**config.mk**
```make
export PLATFORM = ihp-sg13g2
export DESIGN_NAME = axi_simple_master
export DESIGN_NICKNAME = d
export VERILOG_FILES = /design/src/rtl/axi_simple_master.sv
export SDC_FILE = /design/constraint.sdc
export NUM_CORES = 1
export LEC_CHECK = 0
export BUFFER_PORTS_ARGS = -buffer_cell sg13g2_buf_2
export CAP_MARGIN = 20
export CORE_MARGIN = 25
export CORE_UTILIZATION = 54
export DETAILED_ROUTE_END_ITERATION = 8
export GPL_TIMING_DRIVEN = 0
export MAX_ROUTING_LAYER = Metal4
export PLACE_DENSITY = 0.89
export SLEW_MARGIN = 20
export SYNTH_ARGS = -nofsm -noshare
export SYNTH_HDL_FRONTEND = slang
export SYNTH_SLANG_ARGS = --single-unit
```
**constraint.sdc**
```tcl
create_clock -name clk -period 3.25 [get_ports clk]
set_input_delay 0 -clock clk [delete_from_list [all_inputs] [get_ports clk]]
set_output_delay 0 -clock clk [all_outputs]
set_load 0.01 [all_outputs]
```
**src/rtl/axi_simple_master.sv**
```systemverilog
// Single-outstanding AXI4 initiator: one-beat reads/writes from a valid/ready req/rsp port.
// Ports: clk, rst (sync, active-high); req_* request in; rsp_* response out; axi_mosi/axi_miso bus.
package utils_pkg;

    typedef struct packed {
        logic [3:0]  awid;
        logic [31:0] awaddr;
        logic [7:0]  awlen;
        logic [2:0]  awsize;
        logic [1:0]  awburst;
        logic        awlock;
        logic [3:0]  awcache;
        logic [2:0]  awprot;
        logic [3:0]  awqos;
        logic [3:0]  awregion;
        logic        awuser;
        logic        awvalid;
        logic [31:0] wdata;
        logic [3:0]  wstrb;
        logic        wlast;
        logic        wuser;
        logic        wvalid;
        logic        bready;
        logic [3:0]  arid;
        logic [31:0] araddr;
        logic [7:0]  arlen;
        logic [2:0]  arsize;
        logic [1:0]  arburst;
        logic        arlock;
        logic [3:0]  arcache;
        logic [2:0]  arprot;
        logic [3:0]  arqos;
        logic [3:0]  arregion;
        logic        aruser;
        logic        arvalid;
        logic        rready;
    } s_axi_mosi_t;

    typedef struct packed {
        logic        awready;
        logic        wready;
        logic [3:0]  bid;
        logic [1:0]  bresp;
        logic        buser;
        logic        bvalid;
        logic        arready;
        logic [3:0]  rid;
        logic [31:0] rdata;
        logic [1:0]  rresp;
        logic        rlast;
        logic        ruser;
        logic        rvalid;
    } s_axi_miso_t;

    localparam logic [1:0] AXI_RESP_OKAY   = 2'b00;
    localparam logic [1:0] AXI_RESP_SLVERR = 2'b10;
    localparam logic [1:0] AXI_RESP_DECERR = 2'b11;
    localparam logic [1:0] AXI_BURST_INCR  = 2'b01;

endpackage

module axi_simple_master
    import utils_pkg::*;
#(
    parameter int unsigned AXI_ID         = 0,
    parameter int unsigned TIMEOUT_CYCLES = 256
) (
    input  logic        clk,
    input  logic        rst,
    input  logic        req_valid,
    output logic        req_ready,
    input  logic        req_we,
    input  logic [31:0] req_addr,
    input  logic [2:0]  req_size,
    input  logic [31:0] req_wdata,
    input  logic [3:0]  req_wstrb,
    output logic        rsp_valid,
    input  logic        rsp_ready,
    output logic [31:0] rsp_rdata,
    output logic        rsp_err,
    output logic        rsp_timeout,
    output s_axi_mosi_t axi_mosi,
    input  s_axi_miso_t axi_miso
);

    typedef enum logic [2:0] {
        IDLE, WR_AW, WR_W, WR_B, RD_AR, RD_R, RSP
    } state_t;

    state_t      r_state;
    state_t      w_next;
    logic [31:0] r_addr;
    logic [31:0] r_wdata;
    logic [31:0] r_rdata;
    logic [31:0] r_timer;
    logic [2:0]  r_size;
    logic [3:0]  r_wstrb;
    logic        r_err;
    logic        r_timeout;

    logic w_accept;
    logic w_wait;
    logic w_hs;
    logic w_expire;
    logic w_abort;
    logic w_drain;
    logic w_unused;

    // IDs, user bits and rlast carry nothing for single-beat, single-ID traffic.
    assign w_unused = &{1'b0, axi_miso.bid, axi_miso.buser, axi_miso.rid,
                        axi_miso.rlast, axi_miso.ruser};

    assign w_accept = (r_state == IDLE) && req_valid;
    assign w_wait   = r_state inside {WR_AW, WR_W, WR_B, RD_AR, RD_R};

    // Our own valid/ready is always high in a wait state, so the
    // handshake reduces to the slave's side.
    always_comb begin
        w_hs = 1'b0;
        unique case (r_state)
            WR_AW:   w_hs = axi_miso.awready;
            WR_W:    w_hs = axi_miso.wready;
            WR_B:    w_hs = axi_miso.bvalid;
            RD_AR:   w_hs = axi_miso.arready;
            RD_R:    w_hs = axi_miso.rvalid;
            default: w_hs = 1'b0;
        endcase
    end

    assign w_expire = (TIMEOUT_CYCLES != 0) && w_wait &&
                      (r_timer == TIMEOUT_CYCLES - 1);
    // A handshake landing on the last allowed cycle still wins.
    assign w_abort  = w_expire && !w_hs;

    always_ff @(posedge clk) begin
        if (rst) begin
            r_state <= IDLE;
        end else begin
            r_state <= w_next;
        end
    end

    always_comb begin
        w_next    = r_state;
        req_ready = 1'b0;
        rsp_valid = 1'b0;
        unique case (r_state)
            IDLE: begin
                req_ready = 1'b1;
                if (req_valid) begin
                    w_next = req_we ? WR_AW : RD_AR;
                end
            end
            WR_AW:   if (w_hs) w_next = WR_W;
            WR_W:    if (w_hs) w_next = WR_B;
            WR_B:    if (w_hs) w_next = RSP;
            RD_AR:   if (w_hs) w_next = RD_R;
            RD_R:    if (w_hs) w_next = RSP;
            RSP: begin
                rsp_valid = 1'b1;
                if (rsp_ready) begin
                    w_next = IDLE;
                end
            end
            default: w_next = IDLE;
        endcase
        if (w_abort) begin
            w_next = RSP;
        end
    end

    always_ff @(posedge clk) begin
        if (rst) begin
            r_addr    <= '0;
            r_size    <= '0;
            r_wdata   <= '0;
            r_wstrb   <= '0;
            r_timer   <= '0;
            r_rdata   <= '0;
            r_err     <= 1'b0;
            r_timeout <= 1'b0;
        end else begin
            if (w_accept) begin
                r_addr    <= req_addr;
                r_size    <= req_size;
                r_wdata   <= req_wdata;
                r_wstrb   <= req_wstrb;
                r_timer   <= '0;
                r_rdata   <= '0;
                r_err     <= 1'b0;
                r_timeout <= 1'b0;
            end else if (w_wait) begin
                r_timer <= r_timer + 32'd1;
            end
            if (w_abort) begin
                r_rdata   <= '0;
                r_err     <= 1'b1;
                r_timeout <= 1'b1;
            end else if (r_state == WR_B && axi_miso.bvalid) begin
                r_err <= (axi_miso.bresp != AXI_RESP_OKAY);
            end else if (r_state == RD_R && axi_miso.rvalid) begin
                r_rdata <= axi_miso.rdata;
                r_err   <= (axi_miso.rresp != AXI_RESP_OKAY);
            end
        end
    end

    assign rsp_rdata   = r_rdata;
    assign rsp_err     = r_err;
    assign rsp_timeout = r_timeout;

    // Outside a transaction we keep accepting B/R so stray or late
    // responses are swallowed instead of stalling the fabric.
    assign w_drain = (r_state == IDLE) || (r_state == RSP);

    always_comb begin
        axi_mosi         = '0;
        axi_mosi.awid    = 4'(AXI_ID);
        axi_mosi.awaddr  = r_addr;
        axi_mosi.awsize  = r_size;
        axi_mosi.awburst = AXI_BURST_INCR;
        axi_mosi.awvalid = (r_state == WR_AW);
        axi_mosi.wdata   = r_wdata;
        axi_mosi.wstrb   = r_wstrb;
        axi_mosi.wvalid  = (r_state == WR_W);
        axi_mosi.wlast   = (r_state == WR_W);
        axi_mosi.bready  = !rst && (w_drain || r_state == WR_B);
        axi_mosi.arid    = 4'(AXI_ID);
        axi_mosi.araddr  = r_addr;
        axi_mosi.arsize  = r_size;
        axi_mosi.arburst = AXI_BURST_INCR;
        axi_mosi.arvalid = (r_state == RD_AR);
        axi_mosi.rready  = !rst && (w_drain || r_state == RD_R);
    end

endmodule

```
**ihp-sg13g2_excerpts/config.mk**
```make
# Some lines of ihp-sg13g2/config.mk
# A value set with ?= is a default, which the design's own settings replace.
export DONT_USE_CELLS += \
sg13g2_lgcp_1 \
sg13g2_sighold \
sg13g2_slgcp_1 \
sg13g2_dfrbp_2
export CORE_MARGIN ?= 17.5
export PLACE_DENSITY ?= 0.65
export MIN_ROUTING_LAYER    ?= Metal2
export MAX_ROUTING_LAYER    ?= Metal5
```
**ihp-sg13g2_excerpts/tech.lef**
```lef
# Some lines of ihp-sg13g2/lef/sg13g2_tech.lef
LAYER Metal2
  TYPE ROUTING ;
  DIRECTION VERTICAL ;
  PITCH 0.48 ;
  WIDTH 0.20 ;
END Metal2
LAYER Metal3
  TYPE ROUTING ;
  DIRECTION HORIZONTAL ;
  PITCH 0.42 ;
  WIDTH 0.20 ;
END Metal3
LAYER Metal4
  TYPE ROUTING ;
  DIRECTION VERTICAL ;
  PITCH 0.48 ;
  WIDTH 0.20 ;
END Metal4
LAYER Metal5
  TYPE ROUTING ;
  DIRECTION HORIZONTAL ;
  PITCH 0.42 ;
  WIDTH 0.20 ;
END Metal5
# Some lines of ihp-sg13g2/lef/sg13g2_stdcell.lef
SITE CoreSite
  CLASS CORE ;
  SIZE 0.48 BY 3.78 ;
END CoreSite
```
**ihp-sg13g2_excerpts/setRC.tcl**
```tcl
# Some lines of ihp-sg13g2/setRC.tcl
# Resistance in kohm and capacitance in pF, per um of wire. Final timing uses extracted values instead.
set_layer_rc -layer Metal2 -resistance 2.53519E-03 -capacitance 1.69121E-04
set_layer_rc -layer Metal3 -resistance 1.54329E-03 -capacitance 1.82832E-04
set_layer_rc -layer Metal4 -resistance 6.31424E-04 -capacitance 1.66454E-04
set_layer_rc -layer Metal5 -resistance 6.84051E-04 -capacitance 8.57431E-05
set_wire_rc -signal -resistance 2.07259E-03 -capacitance 1.73072E-04
set_wire_rc -clock -resistance 2.48603E-03 -capacitance 1.44812E-04
```
**ihp-sg13g2_excerpts/cells.lib**
```liberty
/* Parts of the Liberty data used for synthesis and timing (excerpt, values as in the source).
   Cells: for some kinds of gate, the type with the most instances after synthesis (run 1). It also
   covers part of the worst setup path after layout (run 1). Delay tables are given for some arcs of
   that path. The other tables are samples, cut to their first index points. Other cells, attributes
   and tables are omitted. */
/* ihp-sg13g2/lib/sg13g2_stdcell_typ_1p20V_25C.lib */
library (sg13g2_stdcell_typ_1p20V_25C) {
  delay_model : table_lookup;
  capacitive_load_unit (1,pf);
  leakage_power_unit : "1pW";
  time_unit : "1ns";
  voltage_unit : "1V";
  nom_temperature : 25;
  nom_voltage : 1.2;
  operating_conditions (sg13g2_stdcell_typ_1p20V_25C) {
    process : 1;
    temperature : 25;
    voltage : 1.2;
  }
  power_lut_template (POWER_7x7ds1) {
    variable_1 : input_transition_time;
    variable_2 : total_output_net_capacitance;
  }
  lu_table_template (TIMING_DELAY_7x7ds1) {
    variable_1 : input_net_transition;
    variable_2 : total_output_net_capacitance;
  }
  power_lut_template (passive_POWER_7x1ds1) {
    variable_1 : input_transition_time;
  }
  cell (sg13g2_a21oi_1) {
    area : 9.072;
    cell_leakage_power : 114.477;
    pin (Y) {
      direction : "output";
      function : "!((A1*A2)+B1)";
      max_capacitance : 0.3;
      timing () {
        related_pin : "A1";
        timing_sense : negative_unate;
        timing_type : combinational;
        cell_rise (TIMING_DELAY_7x7ds1) {
          index_1 ("0.0186, 0.0966, 0.174, 0.3294, 0.6408, 1.263, 2.5074");
          index_2 ("0.001, 0.0234, 0.039, 0.0648, 0.108, 0.18, 0.3");
          values ( \
            "0.0469102, 0.178703, 0.268736, 0.417645, 0.666346, 1.08112, 1.77306", \
            "0.0726478, 0.211162, 0.301619, 0.450773, 0.700058, 1.11469, 1.80719", \
            "0.0867366, 0.238452, 0.33006, 0.479457, 0.728737, 1.14493, 1.8359", \
            "0.104241, 0.286579, 0.384197, 0.536899, 0.787412, 1.20277, 1.8944", \
            "0.123357, 0.362764, 0.476565, 0.644055, 0.90416, 1.32262, 2.015", \
            "0.142695, 0.469674, 0.613915, 0.814119, 1.10644, 1.5496, 2.25152", \
            "0.167298, 0.610371, 0.806202, 1.06678, 1.42268, 1.93598, 2.69387" \
          );
        }
      }
    }
    pin (A1) {
      direction : "input";
      capacitance : 0.00301392;
      rise_capacitance : 0.00298592;
      fall_capacitance : 0.00304192;
    }
    pin (A2) {
      direction : "input";
      capacitance : 0.00304949;
      rise_capacitance : 0.00309582;
      fall_capacitance : 0.00300316;
    }
    pin (B1) {
      direction : "input";
      capacitance : 0.00287829;
      rise_capacitance : 0.0029488;
      fall_capacitance : 0.00280779;
    }
  }
  cell (sg13g2_buf_1) {
    area : 7.2576;
    cell_leakage_power : 110.317;
    pin (X) {
      direction : "output";
      function : "A";
      max_capacitance : 0.3;
    }
    pin (A) {
      direction : "input";
      capacitance : 0.00226339;
      rise_capacitance : 0.00229273;
      fall_capacitance : 0.00223405;
    }
  }
  cell (sg13g2_buf_8) {
    area : 23.5872;
    pin (X) {
      direction : "output";
      function : "A";
      max_capacitance : 2.4;
      timing () {
        related_pin : "A";
        timing_sense : positive_unate;
        timing_type : combinational;
        cell_fall (TIMING_DELAY_7x7ds1) {
          index_1 ("0.0186, 0.0966, 0.174, 0.3294, 0.6408, 1.263, 2.5074");
          index_2 ("0.001, 0.1872, 0.312, 0.5184, 0.864, 1.44, 2.4");
          values ( \
            "0.0630408, 0.128584, 0.164302, 0.222447, 0.319423, 0.480942, 0.749679", \
            "0.100198, 0.166951, 0.202729, 0.260967, 0.357986, 0.519298, 0.787991", \
            "0.124937, 0.193854, 0.229647, 0.287936, 0.384826, 0.546217, 0.814808", \
            "0.160674, 0.234479, 0.270332, 0.328381, 0.425315, 0.58644, 0.855168", \
            "0.209615, 0.292884, 0.329405, 0.386781, 0.483137, 0.643491, 0.912004", \
            "0.270826, 0.368124, 0.405768, 0.465241, 0.5607, 0.720198, 0.98756", \
            "0.347584, 0.465706, 0.509064, 0.569767, 0.666411, 0.82741, 1.09411" \
          );
        }
      }
    }
    pin (A) {
      direction : "input";
      capacitance : 0.00856578;
      rise_capacitance : 0.00870885;
      fall_capacitance : 0.00842272;
    }
  }
  cell (sg13g2_dfrbpq_1) {
    area : 48.9888;
    cell_leakage_power : 510.516;
    pin (Q) {
      direction : "output";
      function : "IQ";
      max_capacitance : 0.3;
    }
    pin (CLK) {
      direction : "input";
      capacitance : 0.00276968;
      rise_capacitance : 0.00296935;
      fall_capacitance : 0.00253673;
      internal_power () {
        rise_power (passive_POWER_7x1ds1) {
          index_1 ("0.0186, 0.0966, 0.174");
          values ( \
            "0.0110468, 0.0106605, 0.0106869" \
          );
        }
      }
    }
    pin (D) {
      direction : "input";
      capacitance : 0.00141962;
      rise_capacitance : 0.00140953;
      fall_capacitance : 0.00142972;
    }
    pin (RESET_B) {
      direction : "input";
      capacitance : 0.00508666;
      rise_capacitance : 0.00509659;
      fall_capacitance : 0.00507838;
    }
    ff (IQ,IQN) {
      clear : "RESET_B'";
      clocked_on : "CLK";
      next_state : "D";
    }
  }
  cell (sg13g2_nand2_1) {
    area : 7.2576;
    cell_leakage_power : 81.2456;
    pin (Y) {
      direction : "output";
      function : "!(A*B)";
      max_capacitance : 0.3;
      timing () {
        related_pin : "B";
        timing_sense : negative_unate;
        timing_type : combinational;
        cell_fall (TIMING_DELAY_7x7ds1) {
          index_1 ("0.0186, 0.0966, 0.174, 0.3294, 0.6408, 1.263, 2.5074");
          index_2 ("0.001, 0.0234, 0.039, 0.0648, 0.108, 0.18, 0.3");
          values ( \
            "0.0350609, 0.128175, 0.191859, 0.297118, 0.473446, 0.766725, 1.25585", \
            "0.0596944, 0.16506, 0.229528, 0.335047, 0.5114, 0.805367, 1.2942", \
            "0.0739712, 0.196359, 0.264002, 0.370969, 0.547623, 0.84148, 1.33094", \
            "0.0923331, 0.247586, 0.323694, 0.43819, 0.618674, 0.913244, 1.40263", \
            "0.116725, 0.327295, 0.421046, 0.55329, 0.750662, 1.05624, 1.54838", \
            "0.151386, 0.445147, 0.56843, 0.735453, 0.970356, 1.31214, 1.83084", \
            "0.202186, 0.606791, 0.781096, 1.00635, 1.30755, 1.72415, 2.31785" \
          );
        }
      }
      internal_power () {
        related_pin : "B";
        rise_power (POWER_7x7ds1) {
          index_1 ("0.0186, 0.0966, 0.174");
          index_2 ("0.001, 0.0234");
          values ( \
            "0.00191815, 0.00206323", \
            "0.00176814, 0.00192937", \
            "0.00188254, 0.00186873" \
          );
        }
      }
    }
    pin (A) {
      direction : "input";
      capacitance : 0.00288593;
      rise_capacitance : 0.00292764;
      fall_capacitance : 0.00284422;
    }
    pin (B) {
      direction : "input";
      capacitance : 0.00297812;
      rise_capacitance : 0.00309603;
      fall_capacitance : 0.0028602;
    }
  }
  cell (sg13g2_nor2b_1) {
    area : 9.072;
    cell_leakage_power : 130.258;
    pin (Y) {
      direction : "output";
      function : "!(A+!B_N)";
      max_capacitance : 0.3;
    }
    pin (A) {
      direction : "input";
      capacitance : 0.00292348;
      rise_capacitance : 0.00299738;
      fall_capacitance : 0.00284958;
    }
    pin (B_N) {
      direction : "input";
      capacitance : 0.00226593;
      rise_capacitance : 0.00229613;
      fall_capacitance : 0.00223574;
    }
  }
}
```
# Yosys cells after proc, flatten, opt, wreduce, memory -nomap -nowiden
# Index checks and enable logic that the tools add are counted.
# classes
n_reduce_logical	23
add_sub_neg	1
eq_ne	19
n_mux	20
# op_table
cell	count
32-bit two-way mux	3
32-bit by 1-bit adder with 32-bit output (second input constant)	1
32-bit by 8-bit == test with 1-bit output (second input constant)	1
3-bit two-way mux	8
3-bit case mux with 6 select lines	1
3-bit by 1-bit inequality test with 1-bit output (second input constant)	4
6-bit AND reduction	2
3-bit == test (second input constant)	3
2-bit by 1-bit inequality test with 1-bit output (second input constant)	4
1-bit logical AND	7
1-bit two-way mux	7
3-bit by 2-bit == test with 1-bit output (second input constant)	2
3-bit inequality test (second input constant)	2
2-bit nonzero test	3
2-bit OR reduction	3
1-bit case mux with 5 select lines	1
5-bit nonzero test	1
2-bit inequality test (second input constant)	2
4-bit nonzero test	1
3-bit by 1-bit == test with 1-bit output (second input constant)	1
3-bit logical NOT	1
1-bit logical OR	3
1-bit logical NOT	2
# totals
input_bits	128
word_cells	73
output_inout_bits	211
reg_bits	140

# Logic depth before layout (Yosys ltp)
# Gate-level depths: netlist (run 1).
# logic_depth
depth_word	6
depth_mapped	10
depth_no_buf	5

# Worst setup path before layout (run 1)
# OpenSTA, ideal clock, no wires.
# synth_timing
path_type	register to register
from	register r_state[2]
to	register r_rdata[10], in the netlist rsp_rdata[10]
synth_period_minus_slack_ns	1.243
setup_ns	0.128
n_path_buf	5
path_stages_with_launch	11
t_arrival_ns	1.115
setup_slack_ns	2.007
t_required_ns	3.122
path_cell_list	dfrbpq_1 -> buf_8 -> nor3_2 -> nor3_2 -> buf_8 -> and3_1 -> buf_4 -> and3_2 -> buf_8 -> buf_16 -> nor3_2
# synth_between
elab_chain_cells	5
word_cells_on_any_way	18
cone_classes	eq/ne: 5; mux: 4; reduce/logical: 9
# synth_rtl
element	line_no	rtl
start: declaration	90	state_t r_state;
start signal: assignment	139	r_state <= w_next;
3-bit == test (tied with other cells)	114, 120, 201	
1-bit case mux with 5 select lines (tied with other cells)	120	unique case (r_state)
1-bit logical NOT (tied with other cells)	133	assign w_abort = w_expire && !w_hs;
1-bit logical AND or 32-bit two-way mux (tied branches)	133, 201	
2-bit OR reduction (no line) or 32-bit two-way mux (tied branches)	n/a	
end signal: assignment	202	r_rdata <= axi_miso.rdata;
end: declaration	94	logic [31:0] r_rdata;
# Parallel ways exist; a longest one is shown, timed or not.
# A chain may end at the register's enable or synchronous reset.

# Worst setup path after layout (run 1)
# layout_timing
from	register r_state[1]
to	register r_wdata[8]
# layout_between
elab_chain_cells	2
# layout_rtl
element	line_no	rtl
3-bit logical NOT	113	assign w_accept = (r_state == IDLE) && req_valid;
1-bit logical AND	113	
end signal: assignment	186	r_wdata <= req_wdata;
end: declaration	93	logic [31:0] r_wdata;
# Every way passes these cells.

# Cells and area after synthesis (run 1), for the excerpt's cell types
# synth_cells_by_type
cell_type	count	area_um2
nand2_1	158	1146.7
dfrbpq_1	140	6858.4
buf_1	130	943.5
a21oi_1	93	843.7
nor2b_1	35	317.5
buf_8	5	117.9
other types (28)	256	2929.0
all cells	817	13156.7

# Slew, load and delay along the final worst setup path (run 1)
# Loads are pin plus wire capacitance. Wire resistance can move a delay away from a plain table lookup.
# layout_launch
path_type	register to register
launch_clock_arrival_ns	0.3650
# layout_path_arcs
cell_type	pins	edges	wire_delay_in_ns	input_slew_ns	load_pF	arc_delay_ns
dfrbpq_1	CLK to Q	rise to fall	0.0000	0.0237	0.0089	0.1760
buf_8	A to X	fall to fall	0.0000	0.0361	0.0129	0.0755
buf_1	A to X	fall to fall	0.0001	0.0210	0.0350	0.1345
nor3_2	C to Y	fall to rise	0.0005	0.1135	0.0458	0.2843
and2_1	B to X	rise to rise	0.0009	0.3151	0.0058	0.1661
buf_2	A to X	rise to rise	0.0000	0.0433	0.0180	0.0939
buf_1	A to X	rise to rise	0.0002	0.0473	0.0658	0.2452
buf_2	A to X	rise to rise	0.0004	0.2715	0.0175	0.1667
buf_1	A to X	rise to rise	0.0002	0.0539	0.0508	0.2060
nand2_1	B to Y	rise to fall	0.0016	0.2117	0.0093	0.1265
a21oi_1	A1 to Y	fall to rise	0.0001	0.0844	0.0030	0.0808
dlygate4sd3_1	A to X	rise to rise	0.0000	0.0577	0.0047	0.3784
# layout_path_end
t_arrival_ns	2.5032
t_required_ns	3.5058
setup_slack_ns	1.0026

==> qor.txt, run 1 <==
Die Wd -> 206 microns
Mapped Area -> 0.0132 sq mm
Slew @ Worst Pin -> 0.315 ns
Max-slew violation count -> 0
Nets -> 1627
DRC -> 0
Maximum fanout along the worst path -> 8
Yosys warnings -> 1
Setup crit end kind -> register
CTS Hold Bufs -> 113
Well tap count -> 0
WL final -> 53800 microns
Fmax -> 445 MHz
Multi-input logic area -> 0.00480 sq mm
GRT overflow -> 0
Synth Flop Type -> dfrbpq_1
Commonest cells post-synth -> nand2_1, dfrbpq_1, buf_1
Post-CTS Setup Bufs -> 0
Yosys top cell area share -> 52.1%
Total GRT Usage -> 22.9%
Tcrit/Tclk final -> 69.2%
Seq cells post-synth -> 140
PD cells -> 303 mW/mm^2
Resize count post-CTS -> 0
Drt first pass iters -> 5
Initial antenna violation count -> 0
DRC marker count from the first detailed-route iteration -> 1010
First-pass GRT wire length -> 76200 microns
Final hold violation count -> 0
Netlist cell types -> 34
Critical Path AT -> 2.50 ns
Clk pin slew, worst setup/hold paths -> 0.03 ns
Worst min-delay path class -> input pin to register
IO Pins -> 339
Failing checks -> fanout limit
Gpl congestion -> 0.808
Die Span Y -> 206 microns
# port buffers -> 264
Status -> finished, violations left
Die area -> 0.0425 sq mm
Rows -> 40
Lkg Pwr -> 391 nW
Area leader, netlist -> dfrbpq_1
Setup Skew -> 0.0124 ns
Hpwl dp -> 31400 microns
Post-layout min period -> 2.25 ns
Post-DP Area -> 0.0174 sq mm
Num CTS Buffers -> 49
Critical path origin -> r_state[1]
CTS sink cnt -> 140
Initial Util -> 56.0%
CTS tree -> built
Worst Path Required -> 3.51 ns
Most numerous cell in the Yosys netlist -> nand2_1
Placeable Area -> 0.0235 sq mm
Vias -> 9126
Top cells by area, synth -> dfrbpq_1, nand2_1, buf_1, a21oi_1, nor3_2
Area delta synth->final -> 58.2%
Type of origin of the critical path -> register
Share of cells above drive strength 1 -> 25.2%
Post-Synthesis Cells -> 817
DRT antenna net count -> 0
FF/Latch Area -> 0.00686 sq mm
Final setup violating endpoints -> 0
Seq/Total Area, Yosys -> 52.1%
Max_slew headroom -> 87.4%
Filler cells -> 627
Synthesized area per cell -> 16.1 sq um
Cell area after layout -> 0.0208 sq mm
Setup tns final -> 0 ns
Peak supply drop -> 5.79 mV
Maxcap violations -> 0
Worst-case clock buffer depth -> 3
Clk Latency, worst-skew pair -> 0.38 ns
Max-fanout violation count -> 1
Type of the worst setup path -> register to register
Pin count of the biggest net entering global routing -> 17
CTS Root Cell -> buf_8
H-tree levels -> 5
Via density -> 6.05
Antenna cells -> 0
Crit Reg-Reg Startpoint -> r_state[1]
Hold wc startpoint -> axi_miso[3]
Wire per inst -> 35.7 microns
RSZ-0062 raised after global routing -> no
Vias in the first global route -> 8712
## stage by stage
stage	util, %	hold slack, ns	std cells	total power [mW]	setup slack, ns
final	88.5	0.0353	1509	6.31	1.00
after global routing	88.5	0.0367	1509	6.50	0.922
after CTS	88.5	0.0100	1509	6.11	1.08
after detailed placement	74.0	0.174	1335	3.90	1.30
after global placement	72.3	0.170	1282	3.80	1.84
after floorplan	-	0.106	1018	3.35	2.01
## sequential cells by signal, indices dropped and copies added, names as in the netlist
register and count:
r_addr 32, r_size 3, r_state 3, r_timer 32, r_wdata 32, r_wstrb 4
rsp_err 1, rsp_rdata 32, rsp_timeout 1
## layout make-up
class | count | share of cell area (%)
inverters | 12 | 0.314
clock inverters | 12 | 0.314
repair buffers | 430 | 22.2
flip-flops and latches | 140 | 33.0
plain buffers | 162 | 6.83
clock buffers | 49 | 7.23
multi-input cells | 501 | 23.1
tie cells | 203 | 7.08
## cells in the final DEF (no fill, tap or decap), types with 3 or more instances in the layout
master	n
dfrbpq_1	140
inv_1	24
buf_2	287
and2_1	10
nor4_1	6
buf_1	183
nand2_1	158
xor2_1	12
dlygate4sd3_1	113
buf_16	19
nor3_2	32
or3_1	15
a21oi_1	93
nor2_1	26
nand3_1	10
nor2b_1	35
tielo	61
tiehi	142
and3_1	5
nand4_1	15
nor3_1	6
buf_8	38
a22oi_1	34
xnor2_1	6
nand3b_1	5
o21ai_1	19
or2_1	3
## path summary, 6_finish.rpt
kind | depth (start not counted) | slack (ns) | end
max reg2reg | 11 | 1.00 | r_wdata[8]
max | 11 | 1.00 | r_wdata[8]
min | 4 | 0.04 | rsp_err
min reg2reg | 2 | 0.30 | r_wdata[19]
## metal layers
metal | global-route usage (%) | wire length (microns)
Metal5 | - | 0
Metal3 | 20.4 | 19400
Metal2 | 45.2 | 27400
Metal4 | 3.71 | 6950
## report_power, final
group	internal (mW)	switching [mW]
Sequential	2.62	0.109
Clock	1.47	0.716
Combinational	0.579	0.819
## kinds of logic after synthesis
family          count (synthesis)  synth area share [%]
xor+xnor                       18                  1.99
other cells                     2                 0.110
simple gates                  333                  23.5
mux                             2                 0.276
flops                         140                  52.1
buf+inv                       174                  11.3
compound gates                148                  10.7
## worst max-delay path, cell delays in order (launching register included)
cell           delay [ns]
dfrbpq_1             0.18
buf_8                0.08
buf_1                0.13
nor3_2               0.28
and2_1               0.17
buf_2                0.09
buf_1                0.25
buf_2                0.17
buf_1                0.21
nand2_1              0.13
a21oi_1              0.08
dlygate4sd3_1        0.38
Note: power is estimated with default switching activity, not from simulation.
==> run 2, diff against run 1 <==
- CORE_UTILIZATION: 54 -> 50
- PLACE_DENSITY: 0.89 -> 0.83
- clock period: 3.25 -> 2.3 ns (I/O delays scaled with it)
==> run 2 against run 1 <==
  * The run still ends with fanout limit unresolved
  * Combinational power rose by 38%
  * First-iteration DRC count fell by 25%
  * Sequential share of layout area barely moved
  * Critical path type unchanged
  * Sequential power rose by 41%
  * Clock power rose by 38%
  * Clock skew fell by 0.0025 ns
  * Core utilization fell by 7.4 points
  * Final area barely moved
  * Maximum frequency rose by 5.3%
  * Setup slack got worse by 0.84 ns
  * Largest cell class unchanged
==> qor.txt, run 2 (synthesis results as in run 1) <==
Clk pwr share -> 34.4% (-0.3 points)
CP max stage cell -> dlygate4sd3_1
DRC -> 0 (unchanged)
Maximum fanout along the worst path -> 8 (unchanged)
Cell area after layout -> 0.0208 sq mm (about the same)
Hold Crit Depth -> 5 (+1)
Die Span Y -> 212 microns (+3.0%)
Sequential share of power -> 43.6% (+0.4 points)
GRT overflow -> 0 (unchanged)
Post-DP Area -> 0.0174 sq mm (unchanged)
FF/Latch Area -> 0.00686 sq mm (unchanged)
Commonest non-fill, non-tap cell in the layout -> buf_2
IO Pins -> 339 (unchanged)
Setup tns final -> 0 ns (unchanged)
Worst min-delay path class -> input pin to register
DRC marker count from the first detailed-route iteration -> 755 (-25%)
Failing checks -> fanout limit
Post-layout min period -> 2.13 ns (-0.114 ns)
Max_slew headroom -> 88.6% (+1.2 points)
Filler cells -> 866 (+38%)
Critical Path AT -> 2.39 ns (-0.11 ns)
Worst-case clock buffer depth -> 3 (unchanged)
Initial Util -> 51.2% (-4.7 points)
# port buffers -> 264 (unchanged)
Initial antenna violation count -> 0 (unchanged)
Pint -> 6.60 mW (+41%)
Max-fanout violation count -> 1 (unchanged)
PD cells -> 422 mW/mm^2 (+39%)
Drt first pass iters -> 5 (unchanged)
Final setup violating endpoints -> 0 (unchanged)
Sw Ratio -> 25.0% (-1.1 points)
CTS Root Cell -> buf_8
RSZ-0062 raised after global routing -> no
Fmax -> 469 MHz (+5.3%)
Status -> finished, violations left
Rows -> 42 (+5.0%)
Clk Latency, worst-skew pair -> 0.37 ns (about the same)
Max-slew violation count -> 0 (unchanged)
Sw power -> 2.20 mW (+34%)
Setup Skew -> 0.00993 ns (-0.00249 ns)
Type of the worst setup path -> register to register
Via density -> 5.64 (-6.7%)
Metal2 wire length -> 25500 microns (-7.2%)
Gpl congestion -> 0.773 (-4.3%)
First-pass GRT wire length -> 68700 microns (-9.8%)
Well tap count -> 0 (unchanged)
Combinational share of power -> 22.0% (-0.2 points)
Type of origin of the critical path -> register
H-tree levels -> 5 (unchanged)
Metal3 wire length -> 18100 microns (-6.8%)
Num CTS Buffers -> 49 (unchanged)
Tot Pwr -> 8.79 mW (+39%)
Critical-path cell list -> buf_8 -> buf_1 -> nor3_2 -> nand2_1 -> buf_2 -> buf_2 -> buf_1 -> buf_2 -> buf_1 -> nand2_1 -> a21oi_1 -> dlygate4sd3_1
Worst reg2reg path depth -> 12 (+1)
WL Metal4 -> 4220 microns (-39%)
Total GRT Usage -> 19.0% (-3.9 points)
Peak supply drop -> 9.71 mV (+68%)
WL final -> 47800 microns (-11%)
Pin count of the biggest net entering global routing -> 17 (unchanged)
Maxcap violations -> 0 (unchanged)
Commonest cells after routing, fill and taps aside -> buf_2, buf_1, nand2_1
CTS tree -> built
Area delta synth->final -> 58.3% (about the same)
Final core occ -> 81.1% (-7.4 points)
Lkg Pwr -> 513 nW (+31%)
Worst Path Required -> 2.55 ns (-0.96 ns)
Die Wd -> 212 microns (+3.0%)
CP peak stage delay -> 0.37 ns (about the same)
Slew @ Worst Pin -> 0.286 ns (-0.0294 ns)
DRT antenna net count -> 0 (unchanged)
Final hold violation count -> 0 (unchanged)
Placeable Area -> 0.0257 sq mm (+9.2%)
Antenna cells -> 0 (unchanged)
Clk pin slew, worst setup/hold paths -> 0.02 ns (about the same)
Hpwl dp -> 30600 microns (-2.8%)
Share of cells above drive strength 1 -> 25.1% (-0.033 points)
Die area -> 0.0450 sq mm (+6.0%)
Setup crit end kind -> register
Wire per inst -> 31.6 microns (-11%)
CTS sink cnt -> 140 (unchanged)
Nets -> 1629 (+0.12%)
Vias -> 8526 (-6.6%)
Vias in the first global route -> 8325 (-4.4%)
Multi-input logic area -> 0.00480 sq mm (unchanged)
Tcrit/Tclk final -> 92.8% (+24 points)
==> run 2: stage by stage <==
stage | instances | worst slack [ns] | hold slack (ns)
3_3_place_gp | 1282 | 0.919 | 0.170
6_report | 1511 | 0.166 | 0.0317
5_1_grt | 1511 | 0.0210 | 0.0380
3_5_place_dp | 1335 | 0.366 | 0.172
4_1_cts | 1509 | 0.178 | 0.00116
2_1_floorplan | 1018 | 1.06 | 0.106
==> run 2: what timing repair did <==
| item | CTS | global route |
|---|---|---|
| resized for setup | 0 | 0 |
| setup buffers | 0 | 2 |
| hold buffers | 113 | 0 |
| hold endpoints to repair | 108 | 0 |
| endpoints found under the setup margin | 0 | 1 |
==> run 2: metal layers <==
layer | GRT usage [%] | part of all wire (%) | up-vias
Metal4 | 1.66 | 8.8 | 0
Metal3 | 18.0 | 38 | 577
Metal1 | - | - | 3931
Metal2 | 37.5 | 53 | 4018
Metal5 | - | 0 | -
==> run 2: power groups by stage <==
stage	sequential, mW	clock, mW	combinational (mW)
floorplan	3.86	0	0.871
global placement	3.83	0	1.55
CTS	3.81	2.98	1.82
detailed placement	3.84	0	1.66
finish	3.83	3.02	1.93
global route	3.85	3.15	2.10
==> run 2: final cells by class <==
cell class,count,share of cell area (%)
Multi-Input combinational cell,501,23.0
Clock inverter,12,0.314
Sequential cell,140,32.9
Tie cell,203,7.07
Inverter,12,0.314
Timing Repair Buffer,432,22.3
Clock buffer,49,7.22
Buffer,162,6.82
==> run 2: critical path, delay by kind of cell, from the launching register on <==
family                 cells  cell delay (ns)
buffers and inverters      8             1.50
AND/OR/NAND/NOR            3             0.24
flip-flops                 1             0.19
AO/OA/AOI/OAI              1             0.08
==> run 2: worst paths after layout <==
kind,slack (ns),to,from
worst max-delay path,0.17,r_wdata[17],r_state[1]
worst min-delay path,0.03,rsp_err,axi_miso[42]
worst max register to register,0.17,r_wdata[17],r_state[1]
worst min register to register,0.29,r_wdata[5],r_wdata[5]
